**src/rtl/led_ctrl_pkg.sv**
```systemverilog
// Shared constants and helpers for the memory-mapped LED controller.
// The optional PWM path is selected elsewhere with LED_PWM_EN.
package led_ctrl_pkg;

    localparam logic [1:0] LED_REG_DATA = 2'd0;
    localparam logic [1:0] LED_REG_MODE = 2'd1;
    localparam logic [1:0] LED_REG_DUTY = 2'd2;
    localparam logic [1:0] LED_REG_DIV  = 2'd3;

    localparam int LED_PWM_W = 8;
    localparam logic [LED_PWM_W-1:0] LED_DUTY_RESET = 8'hFF;

    // Replace only the bytes whose enable is set; bit 0 of be covers [7:0].
    function automatic logic [31:0] led_byte_merge(
        input logic [31:0] old_v,
        input logic [31:0] new_v,
        input logic [3:0]  be
    );
        logic [31:0] res;
        res = old_v;
        for (int b = 0; b < 4; b++) begin
            if (be[b]) begin
                res[8*b +: 8] = new_v[8*b +: 8];
            end else begin
                res[8*b +: 8] = old_v[8*b +: 8];
            end
        end
        return res;
    endfunction

endpackage

```
**src/rtl/led_blink_prescaler.sv**
```systemverilog
// Blink prescaler: counts up to the divisor, then restarts and flips the blink phase.
// A divisor write restarts the count without disturbing the phase.
module led_blink_prescaler
    import led_ctrl_pkg::*;
#(
    parameter int BLINK_W = 24
) (
    input  logic               clk,
    input  logic               rst_b,
    input  logic [BLINK_W-1:0] div,
    input  logic               clr,
    output logic               phase
);

    logic [BLINK_W-1:0] cnt_r;
    logic               phase_r;

    assign phase = phase_r;

    // Prescaler count and blink phase.
    always_ff @(posedge clk or negedge rst_b) begin
        if (!rst_b) begin
            cnt_r   <= {BLINK_W{1'b0}};
            phase_r <= 1'b0;
        end else if (clr) begin
            cnt_r   <= {BLINK_W{1'b0}};
            phase_r <= phase_r;
        end else if (cnt_r >= div) begin
            cnt_r   <= {BLINK_W{1'b0}};
            phase_r <= ~phase_r;
        end else begin
            cnt_r   <= cnt_r + BLINK_W'(1);
            phase_r <= phase_r;
        end
    end

endmodule

```
**src/rtl/mmio_led_ctrl.sv**
```systemverilog
// Memory-mapped LED bank with per-LED blink and optional global PWM brightness.
// Define LED_PWM_EN to build the DUTY register and PWM counter.
module mmio_led_ctrl
    import led_ctrl_pkg::*;
#(
    parameter int          NUM_LEDS  = 8,
    parameter logic [31:0] BASE_ADDR = 32'h10003FF0,
    parameter int          BLINK_W   = 24
) (
    input  logic                clk,
    input  logic                rst_b,
    input  logic [29:0]         mem_addr,
    input  logic [31:0]         mem_data_in,
    input  logic [3:0]          mem_write_en,
    input  logic                halted,
    output logic [31:0]         rd_data,
    output logic                rd_hit,
    output logic [NUM_LEDS-1:0] leds
);

    logic                hit_s;
    logic [1:0]          sel_s;
    logic                wr_s;
    logic [31:0]         cur_s;
    logic [31:0]         merge_s;
    logic                phase_s;
    logic                pwm_on_s;
    logic [NUM_LEDS-1:0] data_r;
    logic [NUM_LEDS-1:0] mode_r;
    logic [BLINK_W-1:0]  div_r;
    logic [NUM_LEDS-1:0] leds_r;
    logic [31:0]         rd_data_r;
    logic                rd_hit_r;
    logic                unused_s;

    assign hit_s    = (mem_addr[29:2] == BASE_ADDR[31:4]);
    assign sel_s    = mem_addr[1:0];
    assign wr_s     = hit_s && !halted && (mem_write_en != 4'b0000);
    assign merge_s  = led_byte_merge(cur_s, mem_data_in, mem_write_en);
    assign unused_s = ^merge_s;

    assign rd_data = rd_data_r;
    assign rd_hit  = rd_hit_r;
    assign leds    = leds_r;

`ifdef LED_PWM_EN
    logic [LED_PWM_W-1:0] duty_r;
    logic [LED_PWM_W-1:0] pwm_cnt_r;

    assign pwm_on_s = (pwm_cnt_r < duty_r) || (duty_r == LED_DUTY_RESET);

    // Duty register and free-running PWM counter.
    always_ff @(posedge clk or negedge rst_b) begin
        if (!rst_b) begin
            duty_r    <= LED_DUTY_RESET;
            pwm_cnt_r <= {LED_PWM_W{1'b0}};
        end else begin
            pwm_cnt_r <= pwm_cnt_r + 8'd1;
            if (wr_s && (sel_s == LED_REG_DUTY)) begin
                duty_r <= merge_s[LED_PWM_W-1:0];
            end else begin
                duty_r <= duty_r;
            end
        end
    end
`else
    assign pwm_on_s = 1'b1;
`endif

    // Current value of the addressed register, zero-extended.
    always_comb begin
        cur_s = 32'd0;
        case (sel_s)
            LED_REG_DATA: cur_s = 32'(data_r);
            LED_REG_MODE: cur_s = 32'(mode_r);
`ifdef LED_PWM_EN
            LED_REG_DUTY: cur_s = 32'(duty_r);
`else
            LED_REG_DUTY: cur_s = 32'd0;
`endif
            LED_REG_DIV:  cur_s = 32'(div_r);
            default:      cur_s = 32'd0;
        endcase
    end

    // DATA, MODE and DIV registers with byte-masked writes.
    always_ff @(posedge clk or negedge rst_b) begin
        if (!rst_b) begin
            data_r <= {NUM_LEDS{1'b0}};
            mode_r <= {NUM_LEDS{1'b0}};
            div_r  <= {BLINK_W{1'b1}};
        end else if (wr_s) begin
            case (sel_s)
                LED_REG_DATA: data_r <= merge_s[NUM_LEDS-1:0];
                LED_REG_MODE: mode_r <= merge_s[NUM_LEDS-1:0];
                LED_REG_DIV:  div_r  <= merge_s[BLINK_W-1:0];
                default:      div_r  <= div_r;
            endcase
        end else begin
            data_r <= data_r;
        end
    end

    led_blink_prescaler #(
        .BLINK_W (BLINK_W)
    ) u_prescaler (
        .clk   (clk),
        .rst_b (rst_b),
        .div   (div_r),
        .clr   (wr_s && (sel_s == LED_REG_DIV)),
        .phase (phase_s)
    );

    // Registered LED drive and read-back; reads see the pre-write value.
    always_ff @(posedge clk or negedge rst_b) begin
        if (!rst_b) begin
            leds_r    <= {NUM_LEDS{1'b0}};
            rd_data_r <= 32'd0;
            rd_hit_r  <= 1'b0;
        end else begin
            leds_r    <= data_r & (~mode_r | {NUM_LEDS{phase_s}}) & {NUM_LEDS{pwm_on_s}};
            rd_data_r <= hit_s ? cur_s : 32'd0;
            rd_hit_r  <= hit_s;
        end
    end

endmodule

```
**config.mk**
```make
export PLATFORM = asap7
export DESIGN_NAME = mmio_led_ctrl
export DESIGN_NICKNAME = d
export VERILOG_FILES = /design/src/rtl/led_ctrl_pkg.sv /design/src/rtl/led_blink_prescaler.sv /design/src/rtl/mmio_led_ctrl.sv
export SDC_FILE = /design/constraint.sdc
export NUM_CORES = 1
export LEC_CHECK = 0
export BUFFER_PORTS_ARGS = -buffer_cell BUFx2_ASAP7_75t_R
export CORE_ASPECT_RATIO = 1.2
export CORE_MARGIN = 2
export CORE_UTILIZATION = 60
export CORNER = WC
export DETAILED_ROUTE_END_ITERATION = 10
export PLACE_DENSITY = 0.86
export SLEW_MARGIN = 30
export SYNTH_ARGS = -nofsm -noshare
export SYNTH_HDL_FRONTEND = slang
export SYNTH_SLANG_ARGS = --single-unit
```
**constraint.sdc**
```tcl
# times in ps, capacitances in fF
create_clock -name clk -period 1520 [get_ports clk]
set_input_delay 152 -clock clk [delete_from_list [all_inputs] [get_ports clk]]
set_output_delay 152 -clock clk [all_outputs]
set_load 5 [all_outputs]
```
======== Yosys cells after proc, flatten, opt, wreduce, memory -nomap -nowiden ========
Index checks and enable logic that the tools add are counted.
storage, ports and cells
  bits in latches ......................... 0
  register bits after elaboration ......... 106
  bits in read-only memories .............. 0
  RAM bits ................................ 0
  word-level logic and storage cells ...... 36
  memories kept ........................... 0
cells by class
  add/subtract/negate cells ............... 1
  bitwise gates (word level) .............. 5
  shift-type cells ........................ 0
  multipliers ............................. 0
  reductions and logical operators ........ 10
  divide/modulo/power cells ............... 0
  multiplexer cells ....................... 7
  magnitude comparators ................... 1
  equal/unequal tests ..................... 4
operators with widths
  cell                   count
  $pmux 32 s4            1
  $mux 24                2
  $mux 32                1
  $eq 28x25->1 const B   1
  $add 24x1->24 const B  1
  $ge 24x24->1           1
  $mux 8                 3
  $and 8x8->8            1
  $not 8->8              1
  $or 8x8->8             1
  $reduce_and 2->1       4
  $eq 2x2->1 const B     2
  $reduce_bool 4->1      1
  $logic_and 1x1->1      3
  $eq 2x1->1 const B     1
  $logic_not 2->1        1
  $not 1->1              2
  $logic_not 1->1        1

======== Depth between registers and ports, before layout ========
Gate-level depths: netlist of run 1.
  depth in word-level cells ............... 6
  depth in mapped cells ................... 9
  depth with buffers taken out ............ 8

======== By module ========
Synthesis of run 1 repeated with hierarchy kept, for this count alone.
unflattened totals
  cells, all modules ...................... 564
  area, all modules ....................... 79.184 um^2
by module, submodules not included
  module               seq. area each (um^2)  cells an instance  times used  area an instance (um^2)
  mmio_led_ctrl        27.673                 393                1           53.844
  led_blink_prescaler  9.477                  171                1           25.340

======== Least setup slack after synthesis of run 1 ========
OpenSTA, ideal clock, no wires.
  kind .................................... register to register
  start ................................... register u_prescaler.cnt_r[1]
  end ..................................... register u_prescaler.cnt_r[23]
  arrival time ............................ 644.0 ps
  period minus slack after synthesis ...... 677.3 ps
  path slack .............................. 842.7 ps
  library setup time ...................... 33.3 ps
  cell stages (with the launch flop) ...... 9
  path through ............................ DFFASRHQNx1 > OR5x2 > OR5x2 > OR5x1 > BUFx6f > OR4x2 > OR3x1 > XOR2x2 > AND2x4
on the way
  cells in the longest elaborated chain, start to end .. 3
RTL lines
  what                                           RTL line                                              RTL
  start, declared                                led_blink_prescaler.sv:15                             logic [BLINK_W-1:0] cnt_r;
  start signal, assigned                         led_blink_prescaler.sv:23                             cnt_r <= {BLINK_W{1'b0}};
  start signal, assigned                         led_blink_prescaler.sv:26                             cnt_r <= {BLINK_W{1'b0}};
  start signal, assigned                         led_blink_prescaler.sv:29                             cnt_r <= {BLINK_W{1'b0}};
  $add 24x1->24 or $ge 24x24->1 (tied branches)  led_blink_prescaler.sv:32, led_blink_prescaler.sv:28
  $mux 24 (*)                                    led_blink_prescaler.sv:28                             end else if (cnt_r >= div) begin
  $mux 24 (*)                                    led_blink_prescaler.sv:25                             end else if (clr) begin
Mark *: on every way between the ends. The rest lies on a longest branch, timed or not.
A chain may end at the register's enable or synchronous reset.

======== Worst setup path in the final report of run 1 ========
Ends and elaborated chain as after synthesis.

==> impl_metrics.ini, run 1 <==
[outcome]
status = finished, final reports clean

[floorplanning]
start_util_pct = 62.3
io_pins = 110
core_um2 = 120
die_h_um = 16.2
horizontal_extent_of_the_die_um = 14.2
num_rows = 44
die_area_um2 = 230

[drt]
m4_length_um = 181
route.detailed.vias_per_inst = 6.75
num_vias = 5235
post-route-drc-count = 0
wl_m2_um = 438
detail-route-antenna-nets = 0
detailroute.wirelength.m3_um = 813
avgRoutedWirePerCell_um = 1.99
routed_wl_um = 1550
dr.pass1.iters = 4
detailedRoute.firstIterationViolations = 146

[critical_path]
crit_required_ps = 1590
crit_path_top_delay_cell = DFFASRHQNx1
setup.worst_path.end_class = flip-flop
crit_path_max_fanout = 8
cp-start-kind = flip-flop
r2r-end = u_prescaler.cnt_r[23]$_DFF_PN0_
crit_chain = OR5x2 -> OR5x2 -> OR5x1 -> OR4x2 -> OR3x1 -> XOR2x2 -> AND2x4
critPathMostFrequentCell = OR5x2
path_depth = 7
timing.critical_path.max_delay_family = simple AND/OR/NAND/NOR gates
worst-endpoint-arrival_ps = 792
r2r.worst_path.cells = 7
crit_path_kind = flip-flop to flip-flop
worst_r2r_startpoint = u_prescaler.cnt_r[1]$_DFF_PN0_
slowest_delay_ps = 128
rrSetupSlack_ps = 798
cp_bufs_invs = 0

[timing]
maxSlewHeadroom_pct = 36.2
worstMarginPinSlew_ps = 204
clock_skews_ps = 7.11
min_period_over_period_pct = 47.5
fmaxAchievable_ghz = 1.39
finalHoldViolations = 0
rsz0062_at_grt = no
timing_max_transition_violations_final = 0
post-route-min-period_ps = 722
finalSetupViolations = 0
final_setup_tns_ps = 0
final.hold.worst_slack_ps = 51.0

[place]
dp_hpwl_um = 1200
numPlacedInstances = 754
gpl.final_weighted_congestion = 0.551
port_buffers = 93

[logic_synthesis]
synth_area_per_cell_um2 = 0.146
synth.lib_cells_used.distinct = 36
synthesis.instances = 510
ys_ff_latch = 98
dominantRegCellSynth = DFFASRHQNx1
synth-warning-count = 1
synthArstFlopShare_pct = 100
synth.yosys.seq_area_share_pct = 49.7
syn_area_um2 = 74.7

[clocking]
clock_sink_count = 98
cts_buffers = 9
cts_root_buffer = BUFx4
clkTransAtPathRegs_ps = 43
cts_hold_repair.buffers = 0
cts_htree_levels = 3
tritoncts = done
clock_path_buffers = 2
clkLatencyLatePin_ps = 96
post-cts-setup-buffer-count = 0
cts_repair_resize_count = 0

[pwr]
total_leakage_power_nw = 996
ir_drop_mv = 0.463
power_density_mw_per_mm2 = 937
report.power.total_mw = 0.0833

[global_routing]
largest_net_degree_at_the_start_of_global_routing = 58
first_global_vias = 4891
global_route.overflow_total = 0
grt.total_usage_pct = 8.26
grt_first_pass_wirelength_um = 2450

[finish]
num-nets-final = 752
ff_latch_area_um2 = 37.1
fillCellCount = 613
insertedDiodeCount = 0
finish.cell_count_without_fillers = 776
flow.area_growth_from_synthesis_pct = 18.9
post_route_cells_drive_above_1_share_pct = 33.7
multiInputGateArea_um2 = 30.6
leading_cell_types_in_the_layout_fill_and_taps_excluded = DFFASRHQNx1, TIEHIx1, BUFx2

[min_path]
holdCritPathClass = primary input to asynchronous set/reset pin

[job]
max-cap-violations = 0
==> metal layers <==
metal / share of wire, % / track usage (%) / vias to the layer above
M6: 0 / 0 / 0
M3: 53 / 17.5 / 401
M2: 28 / 16.0 / 2833
M4: 12 / 2.59 / 82
M7: 0 / 0 / -
M5: 7.2 / 4.21 / 0
M1: - / - / 1919
==> power breakdown <==
group          internal (mW)  total [mW]  leakage [nW]  switching, mW
clock                 0.0164      0.0356          32.5         0.0192
sequential            0.0379      0.0382           216    0.000000139
combinational        0.00325     0.00953           747        0.00553
total                 0.0576      0.0833           996         0.0247
==> through the flow <==
stage	worst slack [ps]	area, um^2	utilization [%]
after floorplan	843	79.3	-
after global placement	739	85.4	71.2
after detailed placement	739	85.7	71.4
after CTS	800	87.6	73.0
after global routing	784	88.8	74.1
final	798	88.8	74.1
==> state kept, by name, indices dropped and copies added (netlist names) <==
register,cells
data_r,8
div_r,24
leds,8
mode_r,8
rd_data,24
rd_hit,1
u_prescaler.cnt_r,24
u_prescaler.phase,1
==> how the worst max path moves through the flow <==
stage                                               from                         endpoint  slack (ps)
after global routing      u_prescaler.cnt_r[0]$_DFF_PN0_  u_prescaler.cnt_r[23]$_DFF_PN0_         784
after floorplan           u_prescaler.cnt_r[1]$_DFF_PN0_  u_prescaler.cnt_r[23]$_DFF_PN0_         843
final                     u_prescaler.cnt_r[1]$_DFF_PN0_  u_prescaler.cnt_r[23]$_DFF_PN0_         798
after global placement                      mem_addr[12]            div_r[16]$_DFFE_PN1P_         739
after detailed placement                    mem_addr[12]            div_r[23]$_DFFE_PN1P_         739
after CTS                 u_prescaler.cnt_r[1]$_DFF_PN0_  u_prescaler.cnt_r[23]$_DFF_PN0_         800
==> worst register-to-register path, delay by kind of cell, from the launching register on <==
family	cells	stage delay, ps
AND/OR/NAND/NOR	6	514
XOR/XNOR	1	54
flip-flops	1	128
==> cell usage after synthesis (2+ instances only) <==
master / n / area, um^2
MAJx2: 4 / 0.525
NOR2x1: 4 / 0.350
AND3x1: 32 / 2.80
OR5x1: 3 / 0.350
OR3x1: 10 / 0.875
OA21x2: 34 / 3.47
OR5x2: 2 / 0.262
OA211x2: 3 / 0.350
AOI21x1: 10 / 1.17
OR4x1: 8 / 0.816
OA22x2: 4 / 0.583
OR2x2: 13 / 1.14
OAI22x1: 10 / 1.46
INVx1: 79 / 3.46
AO22x1: 2 / 0.262
AO32x1: 16 / 1.87
AO21x1: 16 / 1.40
XNOR2x2: 16 / 2.57
AND4x1: 6 / 0.612
DFFASRHQNx1: 98 / 37.1
XOR2x2: 8 / 1.28
BUFx2: 45 / 3.28
AOI22x1: 2 / 0.292
NAND2x1: 36 / 3.15
AO221x1: 4 / 0.583
OAI21x1: 11 / 1.28
AND2x2: 25 / 2.19
==> final cells by class <==
type | instances | area share, %
Tap cell | 88 | 2.89
Multi-Input combinational cell | 285 | 34.4
Inverter | 79 | 3.89
Sequential cell | 98 | 41.8
Timing Repair Buffer | 104 | 9.63
Clock buffer | 13 | 1.85
Clock inverter | 3 | 0.263
Tie cell | 106 | 5.22
==> cell families after synthesis <==
kind of cell,synth area share [%]
buf+inv,9.21
simple gates,17.5
compound gates,17.6
other cells,0.117
xor+xnor,5.15
fa+ha+maj,0.703
flops,49.7
Power figures use the tool's default switching activity.
==> inputs of run 2 (changes only) <==
Settings changed: CORE_UTILIZATION 60 to 57, PLACE_DENSITY 0.86 to 0.83.
Clock period 1520 ps to 715 ps, I/O delays scaled along.
==> run 2 against run 1 <==
Compared with the run above:
- non-clock buffer count rose by 8
- clock-buffer cell count did not move
- core utilization fell by 3.7 points
- sequential power rose by 110%
- via count fell by 1.2%
- cell count rose by 1.2%
- first-iteration DRC count rose by 14%
- cell area fell by 0.18%
- register-to-register slack got worse by 760 ps
==> impl_metrics.ini, run 2 (same netlist as run 1, synthesis figures left out) <==
[outcome]
status = finished, final reports clean

[drt]
dr.pass1.iters = 4
route.detailed.vias_per_inst = 6.59
detailedRoute.firstIterationViolations = 167
routed_wl_um = 1530
num_vias = 5174
post-route-drc-count = 0
avgRoutedWirePerCell_um = 1.94
detail-route-antenna-nets = 0

[global_routing]
grt.total_usage_pct = 7.74
largest_net_degree_at_the_start_of_global_routing = 41
first_global_vias = 5004
grt_first_pass_wirelength_um = 2470
global_route.overflow_total = 0

[timing]
finalHoldViolations = 0
fmaxAchievable_ghz = 1.48
maxSlewHeadroom_pct = 41.2
clock_skews_ps = 7.86
finalSetupViolations = 0
rsz0062_at_grt = no
min_period_over_period_pct = 94.7
post-route-min-period_ps = 677
final_setup_tns_ps = 0
worstMarginPinSlew_ps = 188
timing_max_transition_violations_final = 0

[place]
gpl.final_weighted_congestion = 0.552
port_buffers = 93
dp_hpwl_um = 1210

[floorplanning]
start_util_pct = 59.3
io_pins = 110
die_h_um = 16.5
core_um2 = 126
horizontal_extent_of_the_die_um = 14.5
num_rows = 45
die_area_um2 = 239

[clocking]
cts_buffers = 9
cts_repair_resize_count = 0
clock_sink_count = 98
clkTransAtPathRegs_ps = 42
cts_root_buffer = BUFx4
clkLatencyLatePin_ps = 94
cts_htree_levels = 3
tritoncts = done
clock_path_buffers = 2
post-cts-setup-buffer-count = 0

[pwr]
power_density_mw_per_mm2 = 1860
share_seq_of_total_power_pct = 49.1
total_leakage_power_nw = 992
clock_power_share_pct = 39.6
netSwitchingFraction_pct = 30.6
report.power.total_mw = 0.165
internal-power_mw = 0.113
ir_drop_mv = 1.34
power_switching_mw = 0.0504
power.share.combinational_pct = 11.3

[critical_path]
r2r.worst_path.cells = 7
worst-endpoint-arrival_ps = 744
cp-start-kind = flip-flop
crit_path_kind = flip-flop to flip-flop
crit_required_ps = 782
crit_path_max_fanout = 7
setup.worst_path.end_class = flip-flop

[min_path]
holdCritPathClass = primary input to flip-flop
hold_path_depth = 2

[finish]
leading_cell_types_in_the_layout_fill_and_taps_excluded = BUFx2, DFFASRHQNx1, TIEHIx1
post_route_cells_drive_above_1_share_pct = 34.4
insertedDiodeCount = 0
layout.cells.most_common = BUFx2
num-nets-final = 760
flow.area_growth_from_synthesis_pct = 18.7

[job]
max-cap-violations = 0
## run 2: cell count changes in the layout (fill, tap and decap cells not counted), sizes merged
cell,before,now
BUF,117,125
INV,82,81
## run 2: power groups by stage
stage | clock [mW] | combinational, mW | sequential (mW)
after detailed placement | 0 | 0.0182 | 0.0836
final | 0.0653 | 0.0186 | 0.0809
after floorplan | 0 | 0.0102 | 0.0836
after global placement | 0 | 0.0173 | 0.0836
after CTS | 0.0658 | 0.0183 | 0.0809
after global routing | 0.0694 | 0.0198 | 0.0808
## run 2: path summary, 6_finish.rpt
kind | endpoint | start | slack, ps
max in group asynchronous | div_r[12]$_DFFE_PN1P_ | rst_b | 521
max | u_prescaler.cnt_r[23]$_DFF_PN0_ | u_prescaler.cnt_r[4]$_DFF_PN0_ | 38
min in group asynchronous | leds[0]$_DFF_PN0_ | rst_b | 26
max reg2reg | u_prescaler.cnt_r[23]$_DFF_PN0_ | u_prescaler.cnt_r[4]$_DFF_PN0_ | 38
min | div_r[23]$_DFFE_PN1P_ | mem_data_in[23] | 5
min reg2reg | leds[2]$_DFF_PN0_ | data_r[2]$_DFFE_PN0P_ | 86
## run 2: area by class of cell
class                      count  area (um^2)
fill                         677         37.3
sequential                    98         37.1
multi-input combinational    285         30.6
timing repair buffer         112         8.73
tie                          106         4.64
inverter                      79         3.46
tap                           90         2.62
clock buffer                  13         1.34
clock inverter                 2        0.146
## run 2: what timing repair did
item,in CTS,in global routing
endpoints found under the setup margin,0,0
hold buffers,1,1
hold endpoints to repair,18,2
## run 2: layer usage
| layer | vias up | global-route usage [%] | wire [um] |
|---|---|---|---|
| M1 | 1934 | - | - |
| M2 | 2816 | 15.5 | 475 |
| M3 | 334 | 16.5 | 804 |
| M4 | 88 | 2.35 | 155 |
| M5 | 2 | 3.28 | 88 |
| M6 | 0 | 0 | 0 |
| M7 | - | 0 | 0 |
## run 2: per-stage QoR
step                cell area [um^2]  util, %  instances  hold slack, ps  setup WS [ps]
global placement                86.1     68.4        762            88.1           53.6
global route                    88.7     70.4        785           0.959           20.2
floorplan                       79.3        -        614            28.7           37.7
finish                          88.7     70.4        785            5.23           38.2
CTS                             88.3     70.1        780            3.76           39.4
detailed placement              86.7     68.8        764            91.3           47.7
## run 2: worst max-delay path: stages, from the launching register on
cell and delay, ps:
DFFASRHQNx1 119, OR5x2 100, OR5x2 92, OR5x1 109, OR4x2 91, OR3x1 57
XOR2x2 55, AND2x4 26
==> inputs of run 3 (changes only) <==
Settings changed: BUFFER_PORTS_ARGS -buffer_cell BUFx2_ASAP7_75t_R to -buffer_cell BUFx4_ASAP7_75t_R, CORE_UTILIZATION 57 to 40, PLACE_DENSITY 0.83 to not set.
==> run 3 against run 2 <==
Compared with the run above:
- first-iteration DRC count fell by 17%
- cell count rose by 2.0%
- clock skew rose by 0.26 ps
- register-to-register slack improved by 13 ps
- core utilization fell by 19 points
- combinational power rose by 15%
- sequential share of layout area fell by 1.6 points
- global-route usage fell by 1.5 points
- worst setup slack improved by 13 ps
- die area rose by 31%
- critical path type unchanged
- largest cell class unchanged
- largest power group unchanged
==> impl_metrics.ini, run 3 (same netlist as run 1, synthesis figures left out) <==
[place]
postPlaceCellArea_um2 = 89.2
port_buffers = 93
dp_hpwl_um = 1230
numPlacedInstances = 777
gpl.final_weighted_congestion = 0.529
dp_slack_ps = 59.5

[pwr]
netSwitchingFraction_pct = 32.7
power.share.combinational_pct = 12.2
power_switching_mw = 0.0569
power_density_mw_per_mm2 = 1890
ir_drop_mv = 0.688
internal-power_mw = 0.116
share_seq_of_total_power_pct = 46.5
clock_power_share_pct = 41.3
total_leakage_power_nw = 1090

[finish]
layout.cells.most_common = BUFx4
insertedDiodeCount = 0
num-nets-final = 757
flow.area_growth_from_synthesis_pct = 23.4
post_route_cell_area_um2 = 92.2
leading_cell_types_in_the_layout_fill_and_taps_excluded = BUFx4, DFFASRHQNx1, TIEHIx1
post_route_cells_drive_above_1_share_pct = 34.2
finish.cell_count_without_fillers = 801

[floorplanning]
horizontal_extent_of_the_die_um = 16.5
die_h_um = 19.0
io_pins = 110
start_util_pct = 41.3
die_area_um2 = 313
core_um2 = 181
num_rows = 54

[timing]
finalHoldViolations = 0
final_setup_tns_ps = 0
finalWorstSetupSlack_ps = 51.0
min_period_over_period_pct = 92.9
finalSetupViolations = 0
clock_skews_ps = 8.12
post-route-min-period_ps = 664
maxSlewHeadroom_pct = 41.3
timing_max_transition_violations_final = 0
worstMarginPinSlew_ps = 188
rsz0062_at_grt = no
fmaxAchievable_ghz = 1.51

[outcome]
status = finished, final reports clean

[clocking]
cts_repair_resize_count = 0
cts_htree_levels = 3
clock_sink_count = 98
clkLatencyLatePin_ps = 98
clock_path_buffers = 2
cts_root_buffer = BUFx4
cts_buffers = 9
clkTransAtPathRegs_ps = 46
tritoncts = done

[drt]
avgRoutedWirePerCell_um = 1.99
route.detailed.vias_per_inst = 6.44
post-route-drc-count = 0
detailedRoute.firstIterationViolations = 138
dr.pass1.iters = 2
detailroute.wirelength.m3_um = 803
num_vias = 5156
detail-route-antenna-nets = 0
wl_m2_um = 578
routed_wl_um = 1590
m4_length_um = 129

[min_path]
holdCritPathClass = primary input to flip-flop
hold_path_depth = 2

[global_routing]
grt_first_pass_wirelength_um = 2490
largest_net_degree_at_the_start_of_global_routing = 55
grt.total_usage_pct = 6.23
first_global_vias = 4810
global_route.overflow_total = 0

[job]
max-cap-violations = 0

[critical_path]
crit_path_max_fanout = 5
worst-endpoint-arrival_ps = 736
cp-start-kind = flip-flop
crit_required_ps = 787
setup.worst_path.end_class = flip-flop
r2r.worst_path.cells = 7
crit_path_kind = flip-flop to flip-flop
run 3: changes by cell type in the layout (fill, tap and decap cells not counted):
cell          delta
BUFx4f           +1
BUFx5            +1
INVx5            +1
CKINVDCx5p33     +1
INVx4            +2
BUFx12f          +1
INVx6            +1
BUFx4           +92
BUFx2           -99
BUFx12           -1
INVx3            -1
BUFx3            -1
run 3: final timing paths:
path                                                 from                         endpoint  slack (ps)
min                                       mem_data_in[16]            div_r[16]$_DFFE_PN1P_          12
max                        u_prescaler.cnt_r[3]$_DFF_PN0_  u_prescaler.cnt_r[23]$_DFF_PN0_          51
max in group asynchronous                           rst_b             div_r[8]$_DFFE_PN1P_         588
min in group asynchronous                           rst_b                leds[7]$_DFF_PN0_          22
max reg2reg                u_prescaler.cnt_r[3]$_DFF_PN0_  u_prescaler.cnt_r[23]$_DFF_PN0_          51
min reg2reg                         data_r[7]$_DFFE_PN0P_                leds[7]$_DFF_PN0_          84
run 3: cell type report:
| cell class | count | area [um^2] |
|---|---|---|
| Clock buffer | 10 | 1.12 |
| Multi-Input combinational cell | 285 | 30.6 |
| Clock inverter | 6 | 0.787 |
| Fill cell | 989 | 88.9 |
| Tie cell | 106 | 4.64 |
| Sequential cell | 98 | 37.1 |
| Tap cell | 108 | 3.15 |
| Inverter | 79 | 3.46 |
| Timing Repair Buffer | 109 | 11.3 |
run 3: power by group through the flow:
stage / sequential [mW] / combinational (mW) / clock (mW)
CTS: 0.0808 / 0.0202 / 0.0731
finish: 0.0808 / 0.0213 / 0.0718
floorplan: 0.0836 / 0.0102 / 0
detailed placement: 0.0837 / 0.0202 / 0
global placement: 0.0837 / 0.0201 / 0
global route: 0.0808 / 0.0225 / 0.0773
run 3: stage by stage:
stage / util (%) / total power, mW / hold slack, ps
floorplan: - / 0.0938 / 28.7
global placement: 49.2 / 0.104 / 88.9
detailed placement: 49.2 / 0.104 / 89.8
CTS: 50.3 / 0.174 / 6.11
global route: 50.9 / 0.181 / 3.89
finish: 50.9 / 0.174 / 12.1
run 3: routing by layer:
layer	vias to the layer above	global-route usage, %	share of wire, %
M6	0	0	0
M1	1929	-	-
M3	249	12.7	50
M2	2912	13.0	36
M7	-	0	0
M5	0	2.63	5.2
M4	66	2.17	8.1
run 3: critical path, cell delays in order (launching register included):
cell         delay, ps
DFFASRHQNx1        119
OR5x2              104
OR5x2              106
OR5x1               87
OR4x2               84
OR3x1               56
XOR2x2              54
AND2x4              26
run 3: repair_timing:
item,in CTS,in global routing
endpoints found under the hold margin,0,8
hold buffers,0,2
setup buffers,0,0
